--- src/rtl/msdap_out_serializer.sv ---
// MSDAP output stage: paired L/R result FIFO feeding a lock-stepped MSB-first serializer.
// State advances on the falling edge of Sclk; a word starts shifting on the Frame edge after it is armed.
module msdap_out_serializer #(
  parameter int unsigned DATA_W     = 40,
  parameter int unsigned FIFO_DEPTH = 4
) (
  input  logic                          Sclk,
  input  logic                          Reset_n,
  input  logic                          Frame,
  input  logic                          y_valid,
  input  logic [DATA_W-1:0]             yL,
  input  logic [DATA_W-1:0]             yR,
  output logic                          y_ready,
  output logic                          OutputL,
  output logic                          OutputR,
  output logic                          OutReady,
  output logic [$clog2(FIFO_DEPTH):0]   fifo_level,
  output logic                          overflow,
  output logic                          underrun
);

  localparam int unsigned PTR_W = $clog2(FIFO_DEPTH);
  localparam int unsigned LVL_W = PTR_W + 1;
  localparam int unsigned CNT_W = $clog2(DATA_W);

  typedef enum logic [1:0] {
    IDLE  = 2'd0,
    ARMED = 2'd1,
    SHIFT = 2'd2
  } state_t;

  logic [DATA_W-1:0] mem_l [FIFO_DEPTH];
  logic [DATA_W-1:0] mem_r [FIFO_DEPTH];
  logic [PTR_W-1:0]  wr_ptr;
  logic [PTR_W-1:0]  rd_ptr;
  state_t            state;
  logic [DATA_W-1:0] sh_l;
  logic [DATA_W-1:0] sh_r;
  logic [CNT_W-1:0]  bit_cnt;

  logic              full_c;
  logic              push_c;
  logic              pop_c;
  logic [LVL_W-1:0]  level_nxt_c;

  // Full is judged on the registered level, so a pop never frees room for a same-cycle push.
  always_comb begin
    full_c      = (fifo_level == LVL_W'(FIFO_DEPTH));
    push_c      = y_valid && !full_c;
    pop_c       = (fifo_level != '0) &&
                  ((state == IDLE) || ((state == SHIFT) && (bit_cnt == '0)));
    level_nxt_c = fifo_level;
    if (push_c && !pop_c) begin
      level_nxt_c = fifo_level + LVL_W'(1);
    end else if (!push_c && pop_c) begin
      level_nxt_c = fifo_level - LVL_W'(1);
    end
  end

  // Pair storage; contents are don't-care until written.
  always_ff @(negedge Sclk) begin
    if (push_c) begin
      mem_l[wr_ptr] <= yL;
      mem_r[wr_ptr] <= yR;
    end
  end

  always_ff @(negedge Sclk) begin
    if (!Reset_n) begin
      wr_ptr     <= '0;
      rd_ptr     <= '0;
      fifo_level <= '0;
      y_ready    <= 1'b1;
      overflow   <= 1'b0;
      underrun   <= 1'b0;
      state      <= IDLE;
      sh_l       <= '0;
      sh_r       <= '0;
      bit_cnt    <= '0;
      OutputL    <= 1'b0;
      OutputR    <= 1'b0;
      OutReady   <= 1'b0;
    end else begin
      if (push_c) begin
        wr_ptr <= wr_ptr + PTR_W'(1);
      end
      if (pop_c) begin
        rd_ptr <= rd_ptr + PTR_W'(1);
        sh_l   <= mem_l[rd_ptr];
        sh_r   <= mem_r[rd_ptr];
      end
      fifo_level <= level_nxt_c;
      y_ready    <= (level_nxt_c != LVL_W'(FIFO_DEPTH));
      if (y_valid && full_c) begin
        overflow <= 1'b1;
      end

      OutputL  <= 1'b0;
      OutputR  <= 1'b0;
      OutReady <= 1'b0;
      case (state)
        IDLE: begin
          if (Frame) begin
            underrun <= 1'b1;
          end
          if (pop_c) begin
            state <= ARMED;
          end
        end
        ARMED: begin
          if (Frame) begin
            OutputL  <= sh_l[DATA_W-1];
            OutputR  <= sh_r[DATA_W-1];
            OutReady <= 1'b1;
            bit_cnt  <= CNT_W'(DATA_W - 2);
            state    <= SHIFT;
          end
        end
        SHIFT: begin
          // Frame is ignored here; the word always runs to bit 0.
          OutputL  <= sh_l[bit_cnt];
          OutputR  <= sh_r[bit_cnt];
          OutReady <= 1'b1;
          bit_cnt  <= bit_cnt - CNT_W'(1);
          if (bit_cnt == '0) begin
            state <= pop_c ? ARMED : IDLE;
          end
        end
        default: begin
          state <= IDLE;
        end
      endcase
    end
  end

endmodule

--- config.mk ---
export PLATFORM = asap7
export DESIGN_NAME = msdap_out_serializer
export DESIGN_NICKNAME = d
export VERILOG_FILES = /design/src/rtl/msdap_out_serializer.sv
export SDC_FILE = /design/constraint.sdc
export NUM_CORES = 1
export LEC_CHECK = 0
export ABC_AREA = 0
export BUFFER_PORTS_ARGS = -buffer_cell BUFx2_ASAP7_75t_R
export CAP_MARGIN = 20
export CORE_MARGIN = 1.2
export CORE_UTILIZATION = 47
export CORNER = BC
export DETAILED_ROUTE_END_ITERATION = 16
export PLACE_DENSITY = 0.64
export SKIP_CTS_REPAIR_TIMING = 1
export SLEW_MARGIN = 5
export SYNTH_ARGS = -nofsm -noshare
export SYNTH_HDL_FRONTEND = slang
export SYNTH_SLANG_ARGS = --single-unit
export TNS_END_PERCENT = 1
--- constraint.sdc ---
# times in ps, capacitances in fF
create_clock -name Sclk -period 320 [get_ports Sclk]
set_clock_uncertainty 20 [all_clocks]
set_input_delay 32 -clock Sclk [delete_from_list [all_inputs] [get_ports Sclk]]
set_output_delay 32 -clock Sclk [all_outputs]
set_load 2 [all_outputs]
# Word level (Yosys, flattened, before mapping)
# Memories as Yosys holds them, arrays and structs flattened. A register that Yosys moved wholly into a read port is not among the register bits.
# Index checks and enable logic that the tools add are counted.
dict set report word_totals {
  input_bits 84
  elab_cells 66
  n_memories 2
  regBits 21
  output_inout_bits 9
  ramBits 320
}
dict set report op_classes {
  mux 21
  n_eq_ne 7
  n_reduce_logical 19
  order_cmp 1
  n_addsub 5
}
# memory depth word_bits read_ports rd_clocked_by_memory_dff wr line
set memory_table {}
lappend memory_table {mem_l 4 40 1 1 1 32} ;# logic [DATA_W-1:0] mem_l [FIFO_DEPTH];
lappend memory_table {mem_r 4 40 1 1 1 33} ;# logic [DATA_W-1:0] mem_r [FIFO_DEPTH];
# op count
set op_table {}
lappend op_table {{$bmux 1 s6} 2}
lappend op_table {{$pmux 6 s2} 1}
lappend op_table {{$mux 1} 8}
lappend op_table {{$lt 6x7->1 const B} 1}
lappend op_table {{$logic_and 1x1->1} 6}
lappend op_table {{$logic_not 6->1} 1}
lappend op_table {{$mux 2} 3}
lappend op_table {{$mux 3} 2}
lappend op_table {{$mux 6} 1}
lappend op_table {{$pmux 1 s2} 3}
lappend op_table {{$pmux 2 s3} 1}
lappend op_table {{$sub 6x1->6 const B} 1}
lappend op_table {{$logic_not 1->1} 5}
lappend op_table {{$add 2x1->2 const B} 2}
lappend op_table {{$ne 2x2->1 const B} 2}
lappend op_table {{$reduce_and 2->1} 2}
lappend op_table {{$add 3x1->3 const B} 1}
lappend op_table {{$eq 3x3->1 const B} 1}
lappend op_table {{$ne 3x3->1 const B} 1}
lappend op_table {{$reduce_and 3->1} 1}
lappend op_table {{$reduce_bool 3->1} 1}
lappend op_table {{$sub 3x1->3 const B} 1}
lappend op_table {{$eq 2x1->1 const B} 1}
lappend op_table {{$eq 2x2->1 const B} 1}
lappend op_table {{other kinds (4)} 4}

# Depth between registers and ports, before layout
# Gate-level depths: netlist of run 1.
dict set report depth {
  word_depth 8
  mapped_depth 10
  mapped_depth_nobuf 6
}

==> results of run 1 <==
## stage by stage
step | cell area, µm² | power, mW
finish | 293 | 8.95
global route | 293 | 9.24
global placement | 283 | 7.52
CTS | 293 | 8.96
detailed placement | 283 | 7.55
floorplan | 275 | 7.15
## tightest hold or removal path: cells and delay by family, from the launching register on
| family | cells | cell delay (ps) |
|---|---|---|
| flip-flops | 1 | 42 |
| AO/OA/AOI/OAI | 1 | 11 |
| AND/OR/NAND/NOR | 1 | 9 |
## layout by cell type (no fill, tap or decap), types with 5 or more instances in the layout
cell        n
INVx1     233
AND2x2     23
BUFx16f    20
OA211x2   216
DFFLQNx1  418
AND3x1     24
OR3x1      45
AND4x1      7
BUFx6f     44
OA21x2     80
AO21x1    372
NAND2x1   201
BUFx2      88
BUFx3      52
NOR2x1    353
XNOR2x2     5
AND3x4      5
## final timing paths
check,end,slack [ps],startpoint,cells after the start
worst min-delay path,mem_r[3][23],29,mem_r[3][23],2
worst min register to register,mem_r[3][23],29,mem_r[3][23],2
worst max-delay path,fifo_level[0],-37,fifo_level[0],2
worst max register to register,OutputL,33,bit_cnt[1],7
## cells in the mapped netlist
cell type / count / area (µm²)
NOR2x1: 353 / 30.9
INVx2: 1 / 0.0583
AOI21x1: 3 / 0.350
NOR3x1: 1 / 0.160
AND3x2: 1 / 0.102
AND2x2: 23 / 2.01
AO21x1: 372 / 32.5
OR3x1: 45 / 3.94
AND4x1: 7 / 0.714
AND5x1: 1 / 0.117
OR5x1: 2 / 0.233
OAI21x1: 3 / 0.350
OA31x2: 1 / 0.219
OA211x2: 216 / 25.2
AO221x1: 2 / 0.292
INVx1: 236 / 10.3
AND3x1: 28 / 2.45
AO21x2: 1 / 0.102
NAND2x2: 1 / 0.146
DFFLQNx1: 421 / 123
BUFx2: 144 / 10.5
AO33x2: 1 / 0.146
AND3x4: 1 / 0.204
BUFx3: 13 / 1.14
OR2x2: 1 / 0.0875
NAND2x1: 201 / 17.6
AO32x1: 2 / 0.233
OA21x2: 80 / 8.16
BUFx4f: 4 / 0.467
BUFx6f: 7 / 1.02
AND2x4: 1 / 0.146
XNOR2x2: 5 / 0.802
OA33x2: 1 / 0.146
OR4x1: 3 / 0.306
## metal layers
layer	routed length (µm)	vias up	track usage, %
M5	107	0	1.40
M4	402	93	1.65
M3	2490	729	17.7
M6	0	0	0
M1	-	7246	-
M2	2420	9872	23.4
M7	0	-	0
## cell type report
cell class	instances	area [µm²]	share of cell area, %
clock buffer	34	8.44	2.88
sequential	421	123	41.9
tap	176	5.13	1.75
multi-input combinational	1356	128	43.7
clock inverter	6	0.714	0.244
timing repair buffer	180	17.5	5.95
inverter	237	10.4	3.56
## state kept, by name, indices dropped and copies added, names as in the netlist
register    flops
rd_ptr          2
OutputR         1
underrun        1
mem_r         160
y_ready         1
bit_cnt         6
overflow        1
OutputL         1
sh_r           40
mem_l         160
OutReady        1
sh_l           40
state           2
fifo_level      3
wr_ptr          2
## power by group through the flow
stage               Sequential, mW  Combinational [mW]  Clock [mW]
CTS                           4.01                3.49        1.46
floorplan                     4.02                3.13           0
global route                  4.05                3.68        1.51
global placement              4.07                3.45           0
detailed placement            4.07                3.48           0
finish                        4.00                3.50        1.45
## cell families (layout without fill, tap and decap cells)
logic type,count (synthesis),after routing
AO/OA/AOI/OAI,682,682
AND/OR/NAND/NOR,669,669
flip-flops,421,421
buffers and inverters,405,457
XOR/XNOR,5,5
==> flow_metrics.env, run 1 <==
export IMPL_rsz0062_at_grt="true"
export IMPL_vias_per_cell=7.44
export IMPL_drt_iter0_markers=368
export IMPL_synth_xor_area_share_pct=0.293
export IMPL_avgSynthCellArea_um2=0.126
export IMPL_violations="negative setup slack"
export IMPL_synth_cells=2182
export IMPL_die_y_um=26.5
export IMPL_h_tree_depth=1
export IMPL_critPathKind="register to output pin"
export IMPL_grt_pass1_wl_um=8470
export IMPL_syn_to_final_growth_pct=7.01
export IMPL_synth_comb_area_leader="compound AO/OA/AOI/OAI gates"
export IMPL_drtAntennaViolNets=0
export IMPL_min_path_type="register to register"
export IMPL_instances_no_fill=2410
export IMPL_grt_ovfl_total=0
export IMPL_tightestPinTransition_ps=162
export IMPL_path_max_fanout=4
export IMPL_nNetsFinal=2303
export IMPL_comb_power_share_pct=39.1
export IMPL_routedWlPerCell_um=2.25
export IMPL_synth_compound_area_share_pct=24.7
export IMPL_critPathBufInv=2
export IMPL_synth_simple_area_share_pct=21.6
export IMPL_grt_pass1_vias=16300
export IMPL_critPathSlowestCell="DFFLQNx1"
export IMPL_fin_ws_ps=-36.7
export IMPL_die_w_um=26.5
export IMPL_ys_ff_latch=421
export IMPL_syn_area_um2=274
export IMPL_start_util_pct=47.9
export IMPL_postSynthNetCount=2266
export IMPL_gp_congestion=0.543
export IMPL_hpwl_um=3560
export IMPL_clk_pin_slew_ps=17
export IMPL_setup_viol=9
export IMPL_p_seq_share_pct=44.8
export IMPL_drv_slew=0
export IMPL_hold_viol=0
export IMPL_power_switching_mw=2.89
export IMPL_synth_warnings=1
export IMPL_rows=88
export IMPL_power_leakage_nw=183
export IMPL_critPathLaunchType="register"
export IMPL_whs_ps=29.2
export IMPL_clk_latency_ps=74
export IMPL_finalSetupTns_ps=-277
export IMPL_io_buffer_count=92
export IMPL_cp_top_family="flip-flops"
export IMPL_ys_seq_area_share_pct=44.8
export IMPL_cp_data_arrival_time_ps=305
export IMPL_grt_max_degree=83
export IMPL_n_fill_cell=2946
export IMPL_status="finished, violations left"
export IMPL_cts_inserted_buffers=23
export IMPL_cts_tree="done"
export IMPL_ys_types=34
export IMPL_ios=93
export IMPL_utilization_pct=51.2
export IMPL_crit_path_end_kind="output pin"
export IMPL_drive_gt1_share_pct=25.2
export IMPL_vdd_drop_max_v=0.00764
export IMPL_p_int_mw=6.05
export IMPL_ctsRootBufferMaster="BUFx8"
export IMPL_num_antenna_cells=0
export IMPL_maxSlewHeadroom_pct=49.3
export IMPL_drt_total_wl_um=5420
export IMPL_place_ws_ps=-43.4
export IMPL_power_density_nw_per_um2=30500
export IMPL_max_cap_violations=0
export IMPL_dieArea_um2=704
export IMPL_clock_path_buffers=3
export IMPL_pwr_share_clk_pct=16.2
export IMPL_drc_errors=0
export IMPL_cts_sinks=421
export IMPL_num_vias=17900
export IMPL_placed_cells=2367
export IMPL_dr_pass1_iters=5
export IMPL_worstPathCellList="INVx2, BUFx3"
export IMPL_required_ps=268
export IMPL_crit_path_max_incr_delay_ps=44
export IMPL_synth_fa_ha_area_share_pct=0
export IMPL_grt_usage_pct=9.07
export IMPL_p_sw_share_pct=32.3
export IMPL_core_area_um2=572
Note: power is estimated with default switching activity, not from simulation.
==> inputs of run 2 (changes only) <==
--- a/config.mk
+++ b/config.mk
@@ -11,10 +11,12 @@
 export CORE_MARGIN = 1.2
 export CORE_UTILIZATION = 47
 export CORNER = BC
+export CTS_BUF_LIST = BUFx4_ASAP7_75t_R BUFx8_ASAP7_75t_R BUFx16f_ASAP7_75t_R
 export DETAILED_ROUTE_END_ITERATION = 16
+export HOLD_SLACK_MARGIN = 15.0
 export PLACE_DENSITY = 0.64
 export SKIP_CTS_REPAIR_TIMING = 1
-export SLEW_MARGIN = 5
+export SLEW_MARGIN = 20
 export SYNTH_ARGS = -nofsm -noshare
 export SYNTH_HDL_FRONTEND = slang
 export SYNTH_SLANG_ARGS = --single-unit
==> flow_metrics.env, run 2 (synthesis results as in run 1) <==
export IMPL_grt_usage_pct=9.08
export IMPL_power_leakage_nw=184
export IMPL_routedWlPerCell_um=2.25
export IMPL_die_y_um=26.5
export IMPL_power_mw=8.96
export IMPL_instances_no_fill=2410
export IMPL_dr_pass1_iters=4
export IMPL_place_ws_ps=-43.4
export IMPL_clock_path_buffers=3
export IMPL_layout_common_cells="DFFLQNx1, AO21x1, NOR2x1"
export IMPL_core_area_um2=572
export IMPL_vdd_drop_max_v=0.00763
export IMPL_violations="negative setup slack"
export IMPL_drv_slew=0
export IMPL_setup_viol=9
export IMPL_clk_latency_ps=74
export IMPL_ios=93
export IMPL_top_regs="mem_l x160, mem_r x160"
export IMPL_max_cap_violations=0
export IMPL_io_buffer_count=92
export IMPL_die_w_um=26.5
export IMPL_critPathLaunchType="register"
export IMPL_maxSlewHeadroom_pct=50.2
export IMPL_hold_viol=0
export IMPL_num_vias=17900
export IMPL_path_max_fanout=4
export IMPL_drc_errors=0
export IMPL_grt_pass1_vias=16400
export IMPL_syn_to_final_growth_pct=7.04
export IMPL_rsz0062_at_grt="true"
export IMPL_drt_iter0_markers=411
export IMPL_vias_per_cell=7.44
export IMPL_clk_pin_slew_ps=15
export IMPL_drtAntennaViolNets=0
export IMPL_required_ps=268
export IMPL_grt_max_degree=83
export IMPL_ctsRootBufferMaster="BUFx8"
export IMPL_r2r_slack_ps=31
export IMPL_dieArea_um2=704
export IMPL_h_tree_depth=1
export IMPL_drt_total_wl_um=5410
export IMPL_num_antenna_cells=0
export IMPL_fin_ws_ps=-36.5
export IMPL_stdcell_area_um2=293
export IMPL_start_util_pct=47.9
export IMPL_power_density_nw_per_um2=30600
export IMPL_rows=88
export IMPL_cts_tree="done"
export IMPL_cts_inserted_buffers=23
export IMPL_min_path_type="register to register"
export IMPL_nNetsFinal=2303
export IMPL_grt_ovfl_total=0
export IMPL_grt_pass1_wl_um=8480
export IMPL_crit_path_end_kind="output pin"
export IMPL_placed_cells=2367
export IMPL_status="finished, violations left"
export IMPL_place_area_um2=283
export IMPL_drive_gt1_share_pct=25.2
export IMPL_n_fill_cell=2951
export IMPL_gp_congestion=0.543
export IMPL_cts_sinks=421
export IMPL_critPathKind="register to output pin"
export IMPL_cp_data_arrival_time_ps=305
export IMPL_hpwl_um=3560
export IMPL_mostFrequentLayoutCell="DFFLQNx1"
export IMPL_tightestPinTransition_ps=159
## run 2: report_power, final
part	internal [mW]	total, mW	switching [mW]
clock	0.748	1.45	0.705
combinational	1.90	3.50	1.59
sequential	3.41	4.00	0.593
## run 2: area by class of cell
cell class                 count  area [µm²]  share of cell area (%)
inverter                     237        10.4                    3.56
tap                          176        5.13                    1.75
clock buffer                  33        8.47                    2.89
sequential                   421         123                    41.9
multi-input combinational   1356         128                    43.7
clock inverter                 7       0.773                   0.264
timing repair buffer         180        17.5                    5.95
## run 2: final timing paths
path	from	end	cells after the start
worst max register to register	bit_cnt[1]	OutputL	7
worst max-delay path	fifo_level[0]	fifo_level[0]	2
worst min-delay path	mem_l[2][16]	mem_l[2][16]	2
worst min register to register	mem_l[2][16]	mem_l[2][16]	2
## run 2: stage by stage
stage	setup TNS, ps	utilization (%)	hold slack, ps
finish	-272	51.2	29.3
global route	-336	51.2	29.8
CTS	-332	51.2	30.4
detailed placement	-11621	49.5	30.6
global placement	-11030	49.5	30.6
floorplan	-3997	-	29.6
## run 2: worst max-delay path: stages, from the launching register on
cell and delay [ps]:
DFFLQNx1 44, INVx2 12, BUFx3 15
## run 2: routing by layer
metal	global-route usage [%]	up-vias	routed length, µm
M7	0	-	0
M6	0	0	0
M5	1.43	0	110
M4	1.60	91	409
M3	17.7	711	2490
M2	23.4	9894	2400
M1	-	7246	-
==> inputs of run 3 (changes only) <==
--- a/config.mk
+++ b/config.mk
@@ -15,6 +15,8 @@
 export DETAILED_ROUTE_END_ITERATION = 16
 export HOLD_SLACK_MARGIN = 15.0
 export PLACE_DENSITY = 0.64
+export REMOVE_ABC_BUFFERS = 1
+export SETUP_SLACK_MARGIN = 15.0
 export SKIP_CTS_REPAIR_TIMING = 1
 export SLEW_MARGIN = 20
 export SYNTH_ARGS = -nofsm -noshare
==> flow_metrics.env, run 3 (synthesis results as in run 1) <==
export IMPL_h_tree_depth=1
export IMPL_rsz0062_at_grt="true"
export IMPL_cp_data_arrival_time_ps=304
export IMPL_start_util_pct=47.9
export IMPL_grt_usage_pct=9.10
export IMPL_cts_sinks=421
export IMPL_fin_ws_ps=-36.2
export IMPL_gp_congestion=0.555
export IMPL_max_cap_violations=0
export IMPL_grt_ovfl_total=0
export IMPL_grt_pass1_vias=16200
export IMPL_m3WireLength_um=2530
export IMPL_power_mw=8.95
export IMPL_stdcell_area_um2=293
export IMPL_nNetsFinal=2303
export IMPL_die_y_um=26.5
export IMPL_ios=93
export IMPL_cts_tree="done"
export IMPL_multi_input_area_um2=128
export IMPL_crit_path_end_kind="output pin"
export IMPL_clock_path_buffers=3
export IMPL_drv_slew=0
export IMPL_wl_m4_um=395
export IMPL_power_density_nw_per_um2=30600
export IMPL_die_w_um=26.5
export IMPL_routedWlPerCell_um=2.25
export IMPL_core_area_um2=572
export IMPL_mostFrequentLayoutCell="DFFLQNx1"
export IMPL_whs_ps=29.0
export IMPL_grt_max_degree=81
export IMPL_drt_total_wl_um=5430
export IMPL_num_antenna_cells=0
export IMPL_drive_gt1_share_pct=25.2
export IMPL_path_max_fanout=3
export IMPL_power_leakage_nw=183
export IMPL_drtAntennaViolNets=0
export IMPL_tightestPinTransition_ps=176
export IMPL_setup_viol=9
export IMPL_seq_area_um2=123
export IMPL_drt_iter0_markers=420
export IMPL_clk_latency_ps=75
export IMPL_io_buffer_count=92
export IMPL_wl_m2_um=2390
export IMPL_status="finished, violations left"
export IMPL_rows=88
export IMPL_syn_to_final_growth_pct=6.95
export IMPL_finalSetupTns_ps=-269
export IMPL_violations="negative setup slack"
export IMPL_top_regs="mem_l x160, mem_r x160"
export IMPL_place_area_um2=283
export IMPL_routed_top_layer="M5"
export IMPL_dr_pass1_iters=5
export IMPL_maxSlewHeadroom_pct=45.0
export IMPL_ctsRootBufferMaster="BUFx8"
export IMPL_num_vias=17900
export IMPL_required_ps=268
export IMPL_critPathKind="register to output pin"
export IMPL_vdd_drop_max_v=0.00822
export IMPL_cts_inserted_buffers=23
export IMPL_min_path_type="register to register"
export IMPL_utilization_pct=51.2
export IMPL_clk_pin_slew_ps=17
export IMPL_hold_viol=0
export IMPL_hpwl_um=3600
export IMPL_grt_pass1_wl_um=8480
export IMPL_vias_per_cell=7.45
export IMPL_layout_common_cells="DFFLQNx1, AO21x1, NOR2x1"
export IMPL_dieArea_um2=704
export IMPL_drc_errors=0
export IMPL_critPathLaunchType="register"
export IMPL_n_fill_cell=2916
==> run 3: through the flow <==
stage | cells | setup slack (ps)
floorplan | 2014 | -596
global placement | 2367 | -39.6
detailed placement | 2367 | -42.2
CTS | 2407 | -54.6
global route | 2410 | -43.4
finish | 2410 | -36.2
==> run 3: critical path: stages, from the launching register on <==
cell      delay, ps
DFFLQNx1         47
INVx2            11
BUFx3            15
==> run 3: cell type report <==
cell class | instances | share of cell area, %
repair buffers | 180 | 5.88
clock inverters | 9 | 0.353
clock buffers | 31 | 2.80
flip-flops and latches | 421 | 41.9
multi-input cells | 1356 | 43.7
inverters | 237 | 3.56
well taps | 176 | 1.75
==> run 3: metal layers <==
layer / up-vias / GRT usage (%)
M1: 7246 / -
M2: 9796 / 23.3
M3: 811 / 18.1
M4: 90 / 1.55
M5: 0 / 1.23
M6: 0 / 0
M7: - / 0
==> run 3: worst paths after layout <==
| path | startpoint | cells past startpoint | slack, ps | endpoint |
|---|---|---|---|---|
| setup / recovery | fifo_level[2] | 2 | -36 | fifo_level[2] |
| hold / removal | mem_l[2][21] | 2 | 29 | mem_l[2][21] |
| setup reg to reg | bit_cnt[3] | 6 | 27 | sh_r[3] |
| hold reg to reg | mem_l[2][21] | 2 | 29 | mem_l[2][21] |
==> run 3: report_power, final <==
| group | internal, mW | switching (mW) |
|---|---|---|
| registers | 3.41 | 0.595 |
| logic | 1.90 | 1.59 |
| clock network | 0.736 | 0.717 |
| total | 6.04 | 2.91 |
